File: src/rtl/serial_feed_arbiter.sv
// Round-robin feeder that serialises one granted word MSB-first into a shared
// sequence detector and counts the detector hits that belong to that word.
module serial_feed_arbiter #(
  parameter int WIDTH   = 8,
  parameter int CNTW    = 4,
  parameter int DET_LAT = 1
) (
  input  logic             clock,
  input  logic             reset,
  input  logic             req0,
  input  logic             req1,
  input  logic [WIDTH-1:0] data0,
  input  logic [WIDTH-1:0] data1,
  output logic             gnt0,
  output logic             gnt1,
  output logic             ser_out,
  input  logic             det_in,
  output logic             busy,
  output logic             done,
  output logic             done_id,
  output logic [CNTW-1:0]  hit_cnt
);

  // edge_q holds the index k of the upcoming edge Ek, counted from the accept edge E0
  localparam int EW = $clog2(WIDTH + DET_LAT + 2);
  localparam logic [EW-1:0]   LAST_BIT  = EW'(WIDTH);
  localparam logic [EW-1:0]   FIRST_SMP = EW'(DET_LAT + 1);
  localparam logic [EW-1:0]   LAST_SMP  = EW'(WIDTH + DET_LAT);
  localparam logic [CNTW-1:0] HIT_MAX   = '1;

  typedef enum logic [1:0] {IDLE, SHIFT, DRAIN, DONE} state_e;

  state_e            state_q, state_d;
  logic [EW-1:0]     edge_q, edge_d;
  logic [WIDTH-2:0]  sreg_q, sreg_d;
  logic              ser_q, ser_d;
  logic              gnt0_q, gnt0_d;
  logic              gnt1_q, gnt1_d;
  logic              lp_q, lp_d;
  logic              id_q, id_d;
  logic [CNTW-1:0]   hit_q, hit_d;

  logic              pick1;
  logic [WIDTH-1:0]  win_data;

  always_ff @(posedge clock) begin
    if (reset) begin
      state_q <= IDLE;
      edge_q  <= '0;
      sreg_q  <= '0;
      ser_q   <= 1'b0;
      gnt0_q  <= 1'b0;
      gnt1_q  <= 1'b0;
      lp_q    <= 1'b1;
      id_q    <= 1'b0;
      hit_q   <= '0;
    end else begin
      state_q <= state_d;
      edge_q  <= edge_d;
      sreg_q  <= sreg_d;
      ser_q   <= ser_d;
      gnt0_q  <= gnt0_d;
      gnt1_q  <= gnt1_d;
      lp_q    <= lp_d;
      id_q    <= id_d;
      hit_q   <= hit_d;
    end
  end

  always_comb begin
    state_d = state_q;
    case (state_q)
      IDLE:    if (req0 || req1) state_d = SHIFT;
      SHIFT:   if (edge_q == LAST_BIT) state_d = DRAIN;
      DRAIN:   if (edge_q == LAST_SMP) state_d = DONE;
      DONE:    state_d = IDLE;
      default: state_d = IDLE;
    endcase
  end

  // On a tie the requester that was not served last wins
  assign pick1    = req1 & (~req0 | ~lp_q);
  assign win_data = pick1 ? data1 : data0;

  always_comb begin
    edge_d = edge_q;
    sreg_d = sreg_q;
    ser_d  = ser_q;
    gnt0_d = 1'b0;
    gnt1_d = 1'b0;
    lp_d   = lp_q;
    id_d   = id_q;
    hit_d  = hit_q;
    if (state_q == IDLE) begin
      if (req0 || req1) begin
        ser_d  = win_data[WIDTH-1];
        sreg_d = win_data[WIDTH-2:0];
        gnt0_d = ~pick1;
        gnt1_d = pick1;
        lp_d   = pick1;
        id_d   = pick1;
        hit_d  = '0;
        edge_d = EW'(1);
      end
    end else begin
      edge_d = edge_q + EW'(1);
      if (state_q == SHIFT) begin
        if (edge_q == LAST_BIT) begin
          ser_d = 1'b0;
        end else begin
          ser_d  = sreg_q[WIDTH-2];
          sreg_d = sreg_q << 1;
        end
      end
      // Only the WIDTH samples aligned with this word's bits are counted
      if (edge_q >= FIRST_SMP && edge_q <= LAST_SMP && det_in && hit_q != HIT_MAX)
        hit_d = hit_q + CNTW'(1);
    end
  end

  always_comb begin
    busy = (state_q != IDLE);
    done = (state_q == DONE);
  end

  assign ser_out = ser_q;
  assign gnt0    = gnt0_q;
  assign gnt1    = gnt1_q;
  assign done_id = id_q;
  assign hit_cnt = hit_q;

endmodule

File: config.mk
export PLATFORM = asap7
export DESIGN_NAME = serial_feed_arbiter
export DESIGN_NICKNAME = d
export VERILOG_FILES = /design/src/rtl/serial_feed_arbiter.sv
export SDC_FILE = /design/constraint.sdc
export NUM_CORES = 1
export LEC_CHECK = 0
export ABC_AREA = 1
export BUFFER_PORTS_ARGS = -buffer_cell BUFx2_ASAP7_75t_R
export CELL_PAD_IN_SITES_DETAIL_PLACEMENT = 1
export CELL_PAD_IN_SITES_GLOBAL_PLACEMENT = 1
export CORE_ASPECT_RATIO = 1.1
export CORE_MARGIN = 1.2
export CORE_UTILIZATION = 43
export CORNER = BC
export CTS_BUF_LIST = BUFx8_ASAP7_75t_R
export DETAILED_ROUTE_END_ITERATION = 6
export PLACE_DENSITY_LB_ADDON = 0.12
export SLEW_MARGIN = 0
export SYNTH_ARGS = -nofsm -noshare
export SYNTH_HDL_FRONTEND = slang
export SYNTH_SLANG_ARGS = --single-unit
File: constraint.sdc
# times in ps, capacitances in fF
create_clock -name clock -period 230 [get_ports clock]
set_input_delay 46 -clock clock [delete_from_list [all_inputs] [get_ports clock]]
set_output_delay 46 -clock clock [all_outputs]
set_load 2 [all_outputs]
==> results of run 1 <==
per-stage QoR:
| stage | setup slack, ps | hold slack (ps) |
|---|---|---|
| after floorplan | 64.42 | 35.28 |
| after global placement | 39.87 | 36.26 |
| after detailed placement | 33.56 | 37.29 |
| after CTS | 32.65 | 25.35 |
| after global routing | 26.00 | 25.21 |
| final | 31.89 | 25.25 |
flip-flops by register name, summed over array words and instances (netlist names):
register / count
lp_q: 1
ser_out: 1
sreg_q: 7
gnt0: 1
done_id: 1
state_q: 2
hit_cnt: 4
gnt1: 1
edge_q: 4
path summary, 6_finish.rpt:
kind	from	end	cells after the start
worst min register to register	hit_cnt[3]$_SDFFE_PP0P_	hit_cnt[3]$_SDFFE_PP0P_	1
worst min-delay path	reset	hit_cnt[1]$_SDFFE_PP0P_	2
worst max-delay path	state_q[1]$_SDFFE_PP0P_	busy	2
worst max register to register	state_q[1]$_SDFFE_PP0P_	sreg_q[1]$_SDFFE_PP0P_	7
final cells by class:
type	count	area, um^2
sequential	22	6.415
tap	52	1.516
inverter	38	1.779
clock inverter	1	0.07290
timing repair buffer	33	2.449
clock buffer	3	0.5249
fill	361	20.95
multi-input combinational	116	11.78
power breakdown:
group / internal [mW] / switching [mW] / total [mW]
sequential: 0.169 / 0.00955 / 0.179
combinational: 0.0612 / 0.100 / 0.161
clock: 0.0616 / 0.0501 / 0.112
synth_stat cells (2+ instances only):
cell | count | area (um^2)
INVx1 | 35 | 1.531
NOR2x1 | 28 | 2.449
OAI21x1 | 26 | 3.033
DFFHQNx1 | 22 | 6.415
NAND2x1 | 15 | 1.312
AND2x2 | 11 | 0.9623
AOI21x1 | 10 | 1.166
AO21x1 | 7 | 0.6124
AND3x1 | 5 | 0.4374
OA21x2 | 5 | 0.5103
BUFx2 | 3 | 0.2187
NAND2x2 | 2 | 0.2916
NAND3x1 | 2 | 0.3208
per-layer routing:
metal | GRT usage (%) | wire [um]
M3 | 14.22 | 215
M2 | 11.89 | 146
M4 | 2.319 | 26
M7 | 0 | 0
M5 | 2.337 | 20
M6 | 0 | 0
logic make-up after synthesis:
logic type / share of synthesized area, %
compound gates: 26.62
flops: 31.41
xor+xnor: 1.570
simple gates: 29.48
buf+inv: 10.92
critical path, delay by kind of cell (launching register included):
family,cells,cell delay (ps)
buffers and inverters,1,24
AND/OR/NAND/NOR,1,35
flip-flops,1,53
==> results.yml, run 1 <==
run_status:
  run_status: "finished clean"
power:
  ir_worst_vdd_v: 0.003605
  p_per_area_nw_per_um2: 18420
  power_leakage_nw: 14.08
  finalPower_uw: 452.1
detailed_routing:
  drtAntennaViolNets: 0
  vias_per_cell: 5.532
  post_drt_wl_per_cell_um: 1.543
  drtIter0Drc: 24
  drtPass1Iterations: 2
  drc_errors: 0
  num_vias: 1466
  drt-total-wl_um: 409
finish:
  syn_to_final_growth_pct: 20.13
  drive_gt1_share_pct: 29.11
  finish.instance_area_um2: 24.54
  fin_cells: 265
  antennaDiodeCount: 0
  final_cell_mix: "INVx1, BUFx2, NOR2x1"
  fin_nets: 235
  final_util_pct: 53.94
  final_common_cell: "INVx1"
floorplanning:
  die_area_um2: 86.37
  die-width_um: 8.971
  num_rows: 26
  core-area_um2: 45.49
  ios: 31
  die_y_um: 9.628
  initial_core_util_pct: 44.90
critical_path:
  critPathSlowestCell: "DFFHQNx1"
  critPathMaxFanout: 16
  slowest_delay_ps: 53
  required_ps: 184
  path_cells: "NAND2x2 > BUFx2"
  start_kind: "register"
  crit_path_end_kind: "output port"
  crit_type: "reg -> out"
  ff2ff_setup_slack_ps: 36
  crit_arrival_ps: 152
clock_tree:
  cts_buffer_depth: 2
  ctsResizeCount: 0
  ctsHtreeMaxLevel: 1
  holdBufCountCts: 0
  cts_tree: "built"
  clk_pin_slew_ps: 13
  cts_setup_buffers: 0
  cts_buffers: 3
  clock_sinks: 22
  root_buffer: "BUFx8"
  clkLatencyLatePin_ps: 35
timing:
  finalCriticalPeriod_ps: 198.1
  post-route-period-util_pct: 86.13
  slew_viol_final: 0
  rsz0062_at_grt: "no"
  setup_violations: 0
  fmax_ghz: 5.048
  worstMarginPinSlew_ps: 71.02
  hold_violations: 0
  fin_tns_setup_ps: 0
  finalClockSkew_ps: 1.574
  maxSlewHeadroom_pct: 77.81
worst_hold_path:
  hold_path_class: "in -> reg"
grt:
  grt.total_usage_pct: 6.381
  overflow: 0
  grt_max_degree: 17
  grt_pass1_vias: 1567
  grt_pass1_wl_um: 684
yosys:
  yosys_warnings: 1
  syn_area_um2: 20.43
  synthFlopType: "DFFHQNx1"
  ys_seq_area_share_pct: 31.41
  syn-instance-count: 181
  syn_nets: 202
  ys_types: 23
  ys_ff_latch: 22
  async_reset_ff_share_pct: 0
  postSynthAreaPerCell_um2: 0.1129
place:
  dp_hpwl_um: 354.4
  gp_congestion: 0.4794
  place_area_um2: 23.94
  place.port_buffers: 30
  place_inst: 261
job:
  cap_violations: 0
Note: power is estimated with default switching activity, not from simulation.
==> run 2: changes to the inputs <==
Settings changed: BUFFER_PORTS_ARGS -buffer_cell BUFx2_ASAP7_75t_R to -buffer_cell BUFx4_ASAP7_75t_R, TNS_END_PERCENT set to 1.
==> run 2 against run 1 <==
  * Critical path depth unchanged
  * Clock skew decreased by 0.29 ps
  * Sequential share of layout area decreased by 0.83 points
  * Highest routed layer unchanged
==> results.yml, run 2 (synthesis results as in run 1) <==
timing:
  fmax_ghz: 4.950
  fin_tns_setup_ps: 0
  finalCriticalPeriod_ps: 202.0
  post-route-period-util_pct: 87.84
  worstMarginPinSlew_ps: 84.09
  rsz0062_at_grt: "no"
  hold_violations: 0
  setup_ws_ps: 27.98
  slew_viol_final: 0
  setup_violations: 0
  maxSlewHeadroom_pct: 73.72
  finalClockSkew_ps: 1.287
floorplanning:
  ios: 31
  initial_core_util_pct: 44.90
  core-area_um2: 45.49
  die-width_um: 8.971
  die_area_um2: 86.37
  die_y_um: 9.628
  num_rows: 26
grt:
  grt_pass1_vias: 1527
  overflow: 0
  grt_pass1_wl_um: 679
  grt_max_degree: 17
  grt.total_usage_pct: 6.285
finish:
  fill_cells: 371
  fin_nets: 235
  syn_to_final_growth_pct: 24.05
  largest_reg_flops: 7
  final_cell_mix: "INVx1, BUFx4, NOR2x1"
  final_common_cell: "INVx1"
  antennaDiodeCount: 0
  drive_gt1_share_pct: 28.77
  final_util_pct: 55.71
  top_register: "sreg_q"
  fin_cells: 264
critical_path:
  worst_r2r_path_depth: 7
  crit_family: "flip-flops"
  crit_path_end_kind: "output port"
  slowest_delay_ps: 54
  crit_arrival_ps: 156
  path_cells: "NAND2x2 > BUFx4"
  crit-reg2reg-capture: "sreg_q[4]$_SDFFE_PP0P_"
  cp_num_buf_inv: 1
  start_kind: "register"
  critPathMaxFanout: 16
  r2r-start: "state_q[1]$_SDFFE_PP0P_"
  crit_type: "reg -> out"
  cp.depth: 2
  required_ps: 184
  critPathSlowestCell: "DFFHQNx1"
  ff2ff_setup_slack_ps: 40
detailed_routing:
  drtIter0Drc: 39
  drtPass1Iterations: 3
  drc_errors: 0
  num_vias: 1447
  drt-total-wl_um: 405
  drtAntennaViolNets: 0
  vias_per_cell: 5.481
  post_drt_wl_per_cell_um: 1.534
worst_hold_path:
  worstHoldStart: "reset"
  hold_depth: 2
  hold_path_class: "in -> reg"
  hold_path_end: "hit_cnt[1]$_SDFFE_PP0P_"
power:
  ir_worst_vdd_v: 0.003673
  p_per_area_nw_per_um2: 17850
  finalPower_uw: 452.4
  power_leakage_nw: 15.03
place:
  gp_congestion: 0.4807
  place_inst: 261
  dp_slack_ps: 37.20
  dp_hpwl_um: 350
  place.port_buffers: 30
clock_tree:
  ctsHtreeMaxLevel: 1
  root_buffer: "BUFx8"
  cts_setup_buffers: 0
  cts_tree: "built"
  clkLatencyLatePin_ps: 34
  cts_buffers: 3
  holdBufCountCts: 0
  clk_pin_slew_ps: 12
  cts_buffer_depth: 2
  ctsResizeCount: 0
  clock_sinks: 22
job:
  cap_violations: 0
run_status:
  run_status: "finished clean"
==> run 2: power by group <==
part | switching, mW | internal (mW)
clock | 0.0448 | 0.0594
combinational | 0.0994 | 0.0691
sequential | 0.00999 | 0.170
total | 0.154 | 0.298
==> run 2: worst max-delay path by stage <==
stage                                  from                endpoint  slack [ps]
finish              state_q[1]$_SDFFE_PP0P_                    busy          28
global route        state_q[1]$_SDFFE_PP0P_                    busy          22
CTS                 state_q[1]$_SDFFE_PP0P_                    busy          30
detailed placement  state_q[1]$_SDFFE_PP0P_  sreg_q[2]$_SDFFE_PP0P_          37
global placement    state_q[1]$_SDFFE_PP0P_  sreg_q[2]$_SDFFE_PP0P_          40
floorplan           state_q[1]$_SDFFE_PP0P_  sreg_q[1]$_SDFFE_PP0P_          64
==> run 2: through the flow <==
step                instance area, um^2  hold WS [ps]
finish                            25.34         26.41
CTS                               25.34         26.39
global route                      25.34         26.37
detailed placement                24.82         36.64
global placement                  24.82         36.23
floorplan                         20.43         35.28
==> run 2: layout make-up <==
| cell class | instances | area [um^2] | share of cell area, % |
|---|---|---|---|
| Clock buffer | 3 | 0.5249 | 2.071 |
| Inverter | 38 | 1.779 | 7.020 |
| Multi-Input combinational cell | 116 | 11.78 | 46.49 |
| Sequential cell | 22 | 6.415 | 25.32 |
| Tap cell | 52 | 1.516 | 5.984 |
| Timing Repair Buffer | 33 | 3.324 | 13.12 |
==> run 2: metal layers <==
| layer | GRT usage [%] | vias to the layer above | routed length (um) |
|---|---|---|---|
| M6 | 0 | 0 | 0 |
| M3 | 13.99 | 52 | 214 |
| M1 | - | 621 | - |
| M4 | 2.367 | 21 | 23 |
| M2 | 11.77 | 753 | 147 |
| M7 | 0 | - | 0 |
| M5 | 2.134 | 0 | 19 |
==> run 3: changes to the inputs <==
Settings changed: ABC_AREA 1 to not set, CELL_PAD_IN_SITES_DETAIL_PLACEMENT 1 to not set, CELL_PAD_IN_SITES_GLOBAL_PLACEMENT 1 to not set, CORE_UTILIZATION 43 to 55.
==> run 3 against run 2 <==
  * Combinational power is 58% lower
  * Register-to-register slack better by 8 ps
  * Maximum frequency is 0.67% lower
  * Critical path depth is 1 higher
  * Non-clock buffer count is 2 lower
  * Critical path type unchanged
  * Largest power group unchanged
  * Global-route usage is 0.11 points higher
  * Area after synthesis is 9.4% lower
==> results.yml, run 3 <==
timing:
  worstMarginPinSlew_ps: 65.44
  setup_ws_ps: 26.62
  hold_slack_ps: 31.54
  fin_tns_setup_ps: 0
  rsz0062_at_grt: "no"
  fmax_ghz: 4.917
  finalCriticalPeriod_ps: 203.4
  hold_violations: 0
  setup_violations: 0
  maxSlewHeadroom_pct: 79.55
  finalClockSkew_ps: 1.385
  slew_viol_final: 0
  post-route-period-util_pct: 88.42
yosys:
  ys_ff_latch: 22
  syn_nets: 168
  postSynthAreaPerCell_um2: 0.1259
  yosysTopAreaCell: "DFFHQNx1"
  syn-instance-count: 147
  synthFlopType: "DFFHQNx1"
  async_reset_ff_share_pct: 0
  ys_seq_area_share_pct: 34.67
  synth_commonest_cells: "DFFHQNx1, INVx1, AND2x2, OR3x1, AOI21x1"
  synthTopCellsByArea: "DFFHQNx1, AND2x2, AOI211x1"
  syn_area_um2: 18.50
  synth_top_area_share_pct: 34.67
  ys_types: 29
  yosysMostFrequentCell: "DFFHQNx1"
  yosys_warnings: 1
clock_tree:
  clk_pin_slew_ps: 12
  cts_buffer_depth: 2
  cts_tree: "built"
  cts_setup_buffers: 0
  clock_sinks: 22
  cts_buffers: 3
  ctsHtreeMaxLevel: 1
  holdBufCountCts: 0
  ctsResizeCount: 0
  clkLatencyLatePin_ps: 34
  root_buffer: "BUFx8"
critical_path:
  crit_type: "reg -> out"
  crit_family: "flip-flops"
  r2r-start: "state_q[1]$_SDFFE_PP0P_"
  start_kind: "register"
  required_ps: 184
  path_cells: "AND2x4 > INVx5 > BUFx4"
  crit_path_end_kind: "output port"
  critPathMaxFanout: 19
  slowest_delay_ps: 55
  ff2ff_setup_slack_ps: 48
  cp.depth: 3
  crit_arrival_ps: 157
  worst_r2r_path_depth: 6
  critPathSlowestCell: "DFFHQNx1"
  startpoint: "state_q[1]$_SDFFE_PP0P_"
  cp_num_buf_inv: 2
  crit_path_end: "busy"
  crit-reg2reg-capture: "hit_cnt[2]$_SDFFE_PP0P_"
power:
  clkPwrFrac_pct: 30.7
  p_int_uw: 252.6
  ir_worst_vdd_v: 0.01101
  switching_share_pct: 24.50
  combinationalPowerShare_pct: 21.3
  p_sw_uw: 81.97
  pwr-share-seq_pct: 48.0
  finalPower_uw: 334.6
  power_leakage_nw: 13.91
  p_per_area_nw_per_um2: 14810
place:
  place_area_um2: 22.07
  place.port_buffers: 30
  gp_congestion: 0.4909
  dp_slack_ps: 48.02
  dp_hpwl_um: 262.8
detailed_routing:
  drtIter0Drc: 24
  post_drt_wl_per_cell_um: 1.491
  num_vias: 1302
  drc_errors: 0
  drt-total-wl_um: 322
  drtPass1Iterations: 2
  drtAntennaViolNets: 0
  vias_per_cell: 6.028
finish:
  finish.instance_area_um2: 22.60
  top_register: "sreg_q"
  syn_to_final_growth_pct: 22.14
  antennaDiodeCount: 0
  final_cell_mix: "BUFx4, DFFHQNx1, INVx1"
  largest_reg_flops: 7
  fin_nets: 197
  drive_gt1_share_pct: 39.66
  final_common_cell: "BUFx4"
floorplanning:
  initial_core_util_pct: 59.83
  ios: 31
  num_rows: 21
  die_area_um2: 67.27
  die-width_um: 7.930
  core-area_um2: 30.92
  die_y_um: 8.483
grt:
  grt_max_degree: 20
  grt.total_usage_pct: 6.393
  grt_pass1_vias: 1307
  m2_usage_pct: 12.62
  overflow: 0
  m3_usage_pct: 13.32
  grt_pass1_wl_um: 547
  grtUsagem4_pct: 2.801
  top_usage_layer: "M3"
worst_hold_path:
  hold_path_class: "in -> reg"
job:
  cap_violations: 0
run_status:
  run_status: "finished clean"
run 3: cell types whose count changed after synthesis, sizes merged, moves of 2 or more:
cell,previous run,this run
AND2,11,17
AND3,5,3
AO32,0,6
AOI211,0,6
BUF,5,7
INV,38,22
NAND2,17,8
NAND3,2,0
NOR2,29,5
OAI21,26,4
OR2,0,3
OR3,0,11
OR4,0,4
run 3: cells by family (layout without fill, tap and decap cells):
family | Yosys count | after routing | share of synthesized area [%]
xor+xnor | 2 | 2 | 1.734
compound gates | 41 | 41 | 26.16
flops | 22 | 22 | 34.67
simple gates | 53 | 53 | 27.58
buf+inv | 29 | 56 | 9.850
run 3: power by group through the flow:
stage	Sequential, mW	Clock, mW	Combinational (mW)
after detailed placement	0.165	0	0.0713
after global placement	0.165	0	0.0705
after global routing	0.161	0.107	0.0749
after CTS	0.161	0.104	0.0715
after floorplan	0.164	0	0.0552
final	0.161	0.103	0.0712
run 3: final cells by class:
cell class | instances | area (um^2)
multi-input cells | 96 | 10.26
fillers | 167 | 8.325
flip-flops and latches | 22 | 6.415
repair buffers | 31 | 3.149
well taps | 42 | 1.225
inverters | 22 | 1.021
clock buffers | 3 | 0.5249
run 3: through the flow:
stage               util [%]  instances
CTS                    73.08        216
finish                 73.08        216
floorplan                  -        147
detailed placement     71.38        213
global route           73.08        216
global placement       71.38        213
run 3: worst min path at each step:
| stage | to | slack [ps] | from | cells past startpoint |
|---|---|---|---|---|
| 3_5_place_dp | done_id$_SDFFE_PP0P_ | 35 | done_id$_SDFFE_PP0P_ | 1 |
| 3_3_place_gp | done_id$_SDFFE_PP0P_ | 35 | done_id$_SDFFE_PP0P_ | 1 |
| 5_1_grt | state_q[1]$_SDFFE_PP0P_ | 32 | reset | 2 |
| 4_1_cts | state_q[1]$_SDFFE_PP0P_ | 31 | reset | 2 |
| 2_1_floorplan | done_id$_SDFFE_PP0P_ | 34 | done_id$_SDFFE_PP0P_ | 1 |
| 6_report | hit_cnt[2]$_SDFFE_PP0P_ | 32 | reset | 2 |
run 3: per-layer routing:
metal  vias to the layer above  wire (um)
M5                           0         10
M2                         672        114
M4                           9         34
M1                         555          -
M3                          66        162
M6                           0          0
M7                           -          0
run 3: worst reg2reg max path: stages, from the launching register on:
cell      delay [ps]
DFFHQNx1          53
AND2x4            26
INVx5             14
AND3x4            28
NAND2x2            8
OR5x1             35
AOI21x1            9
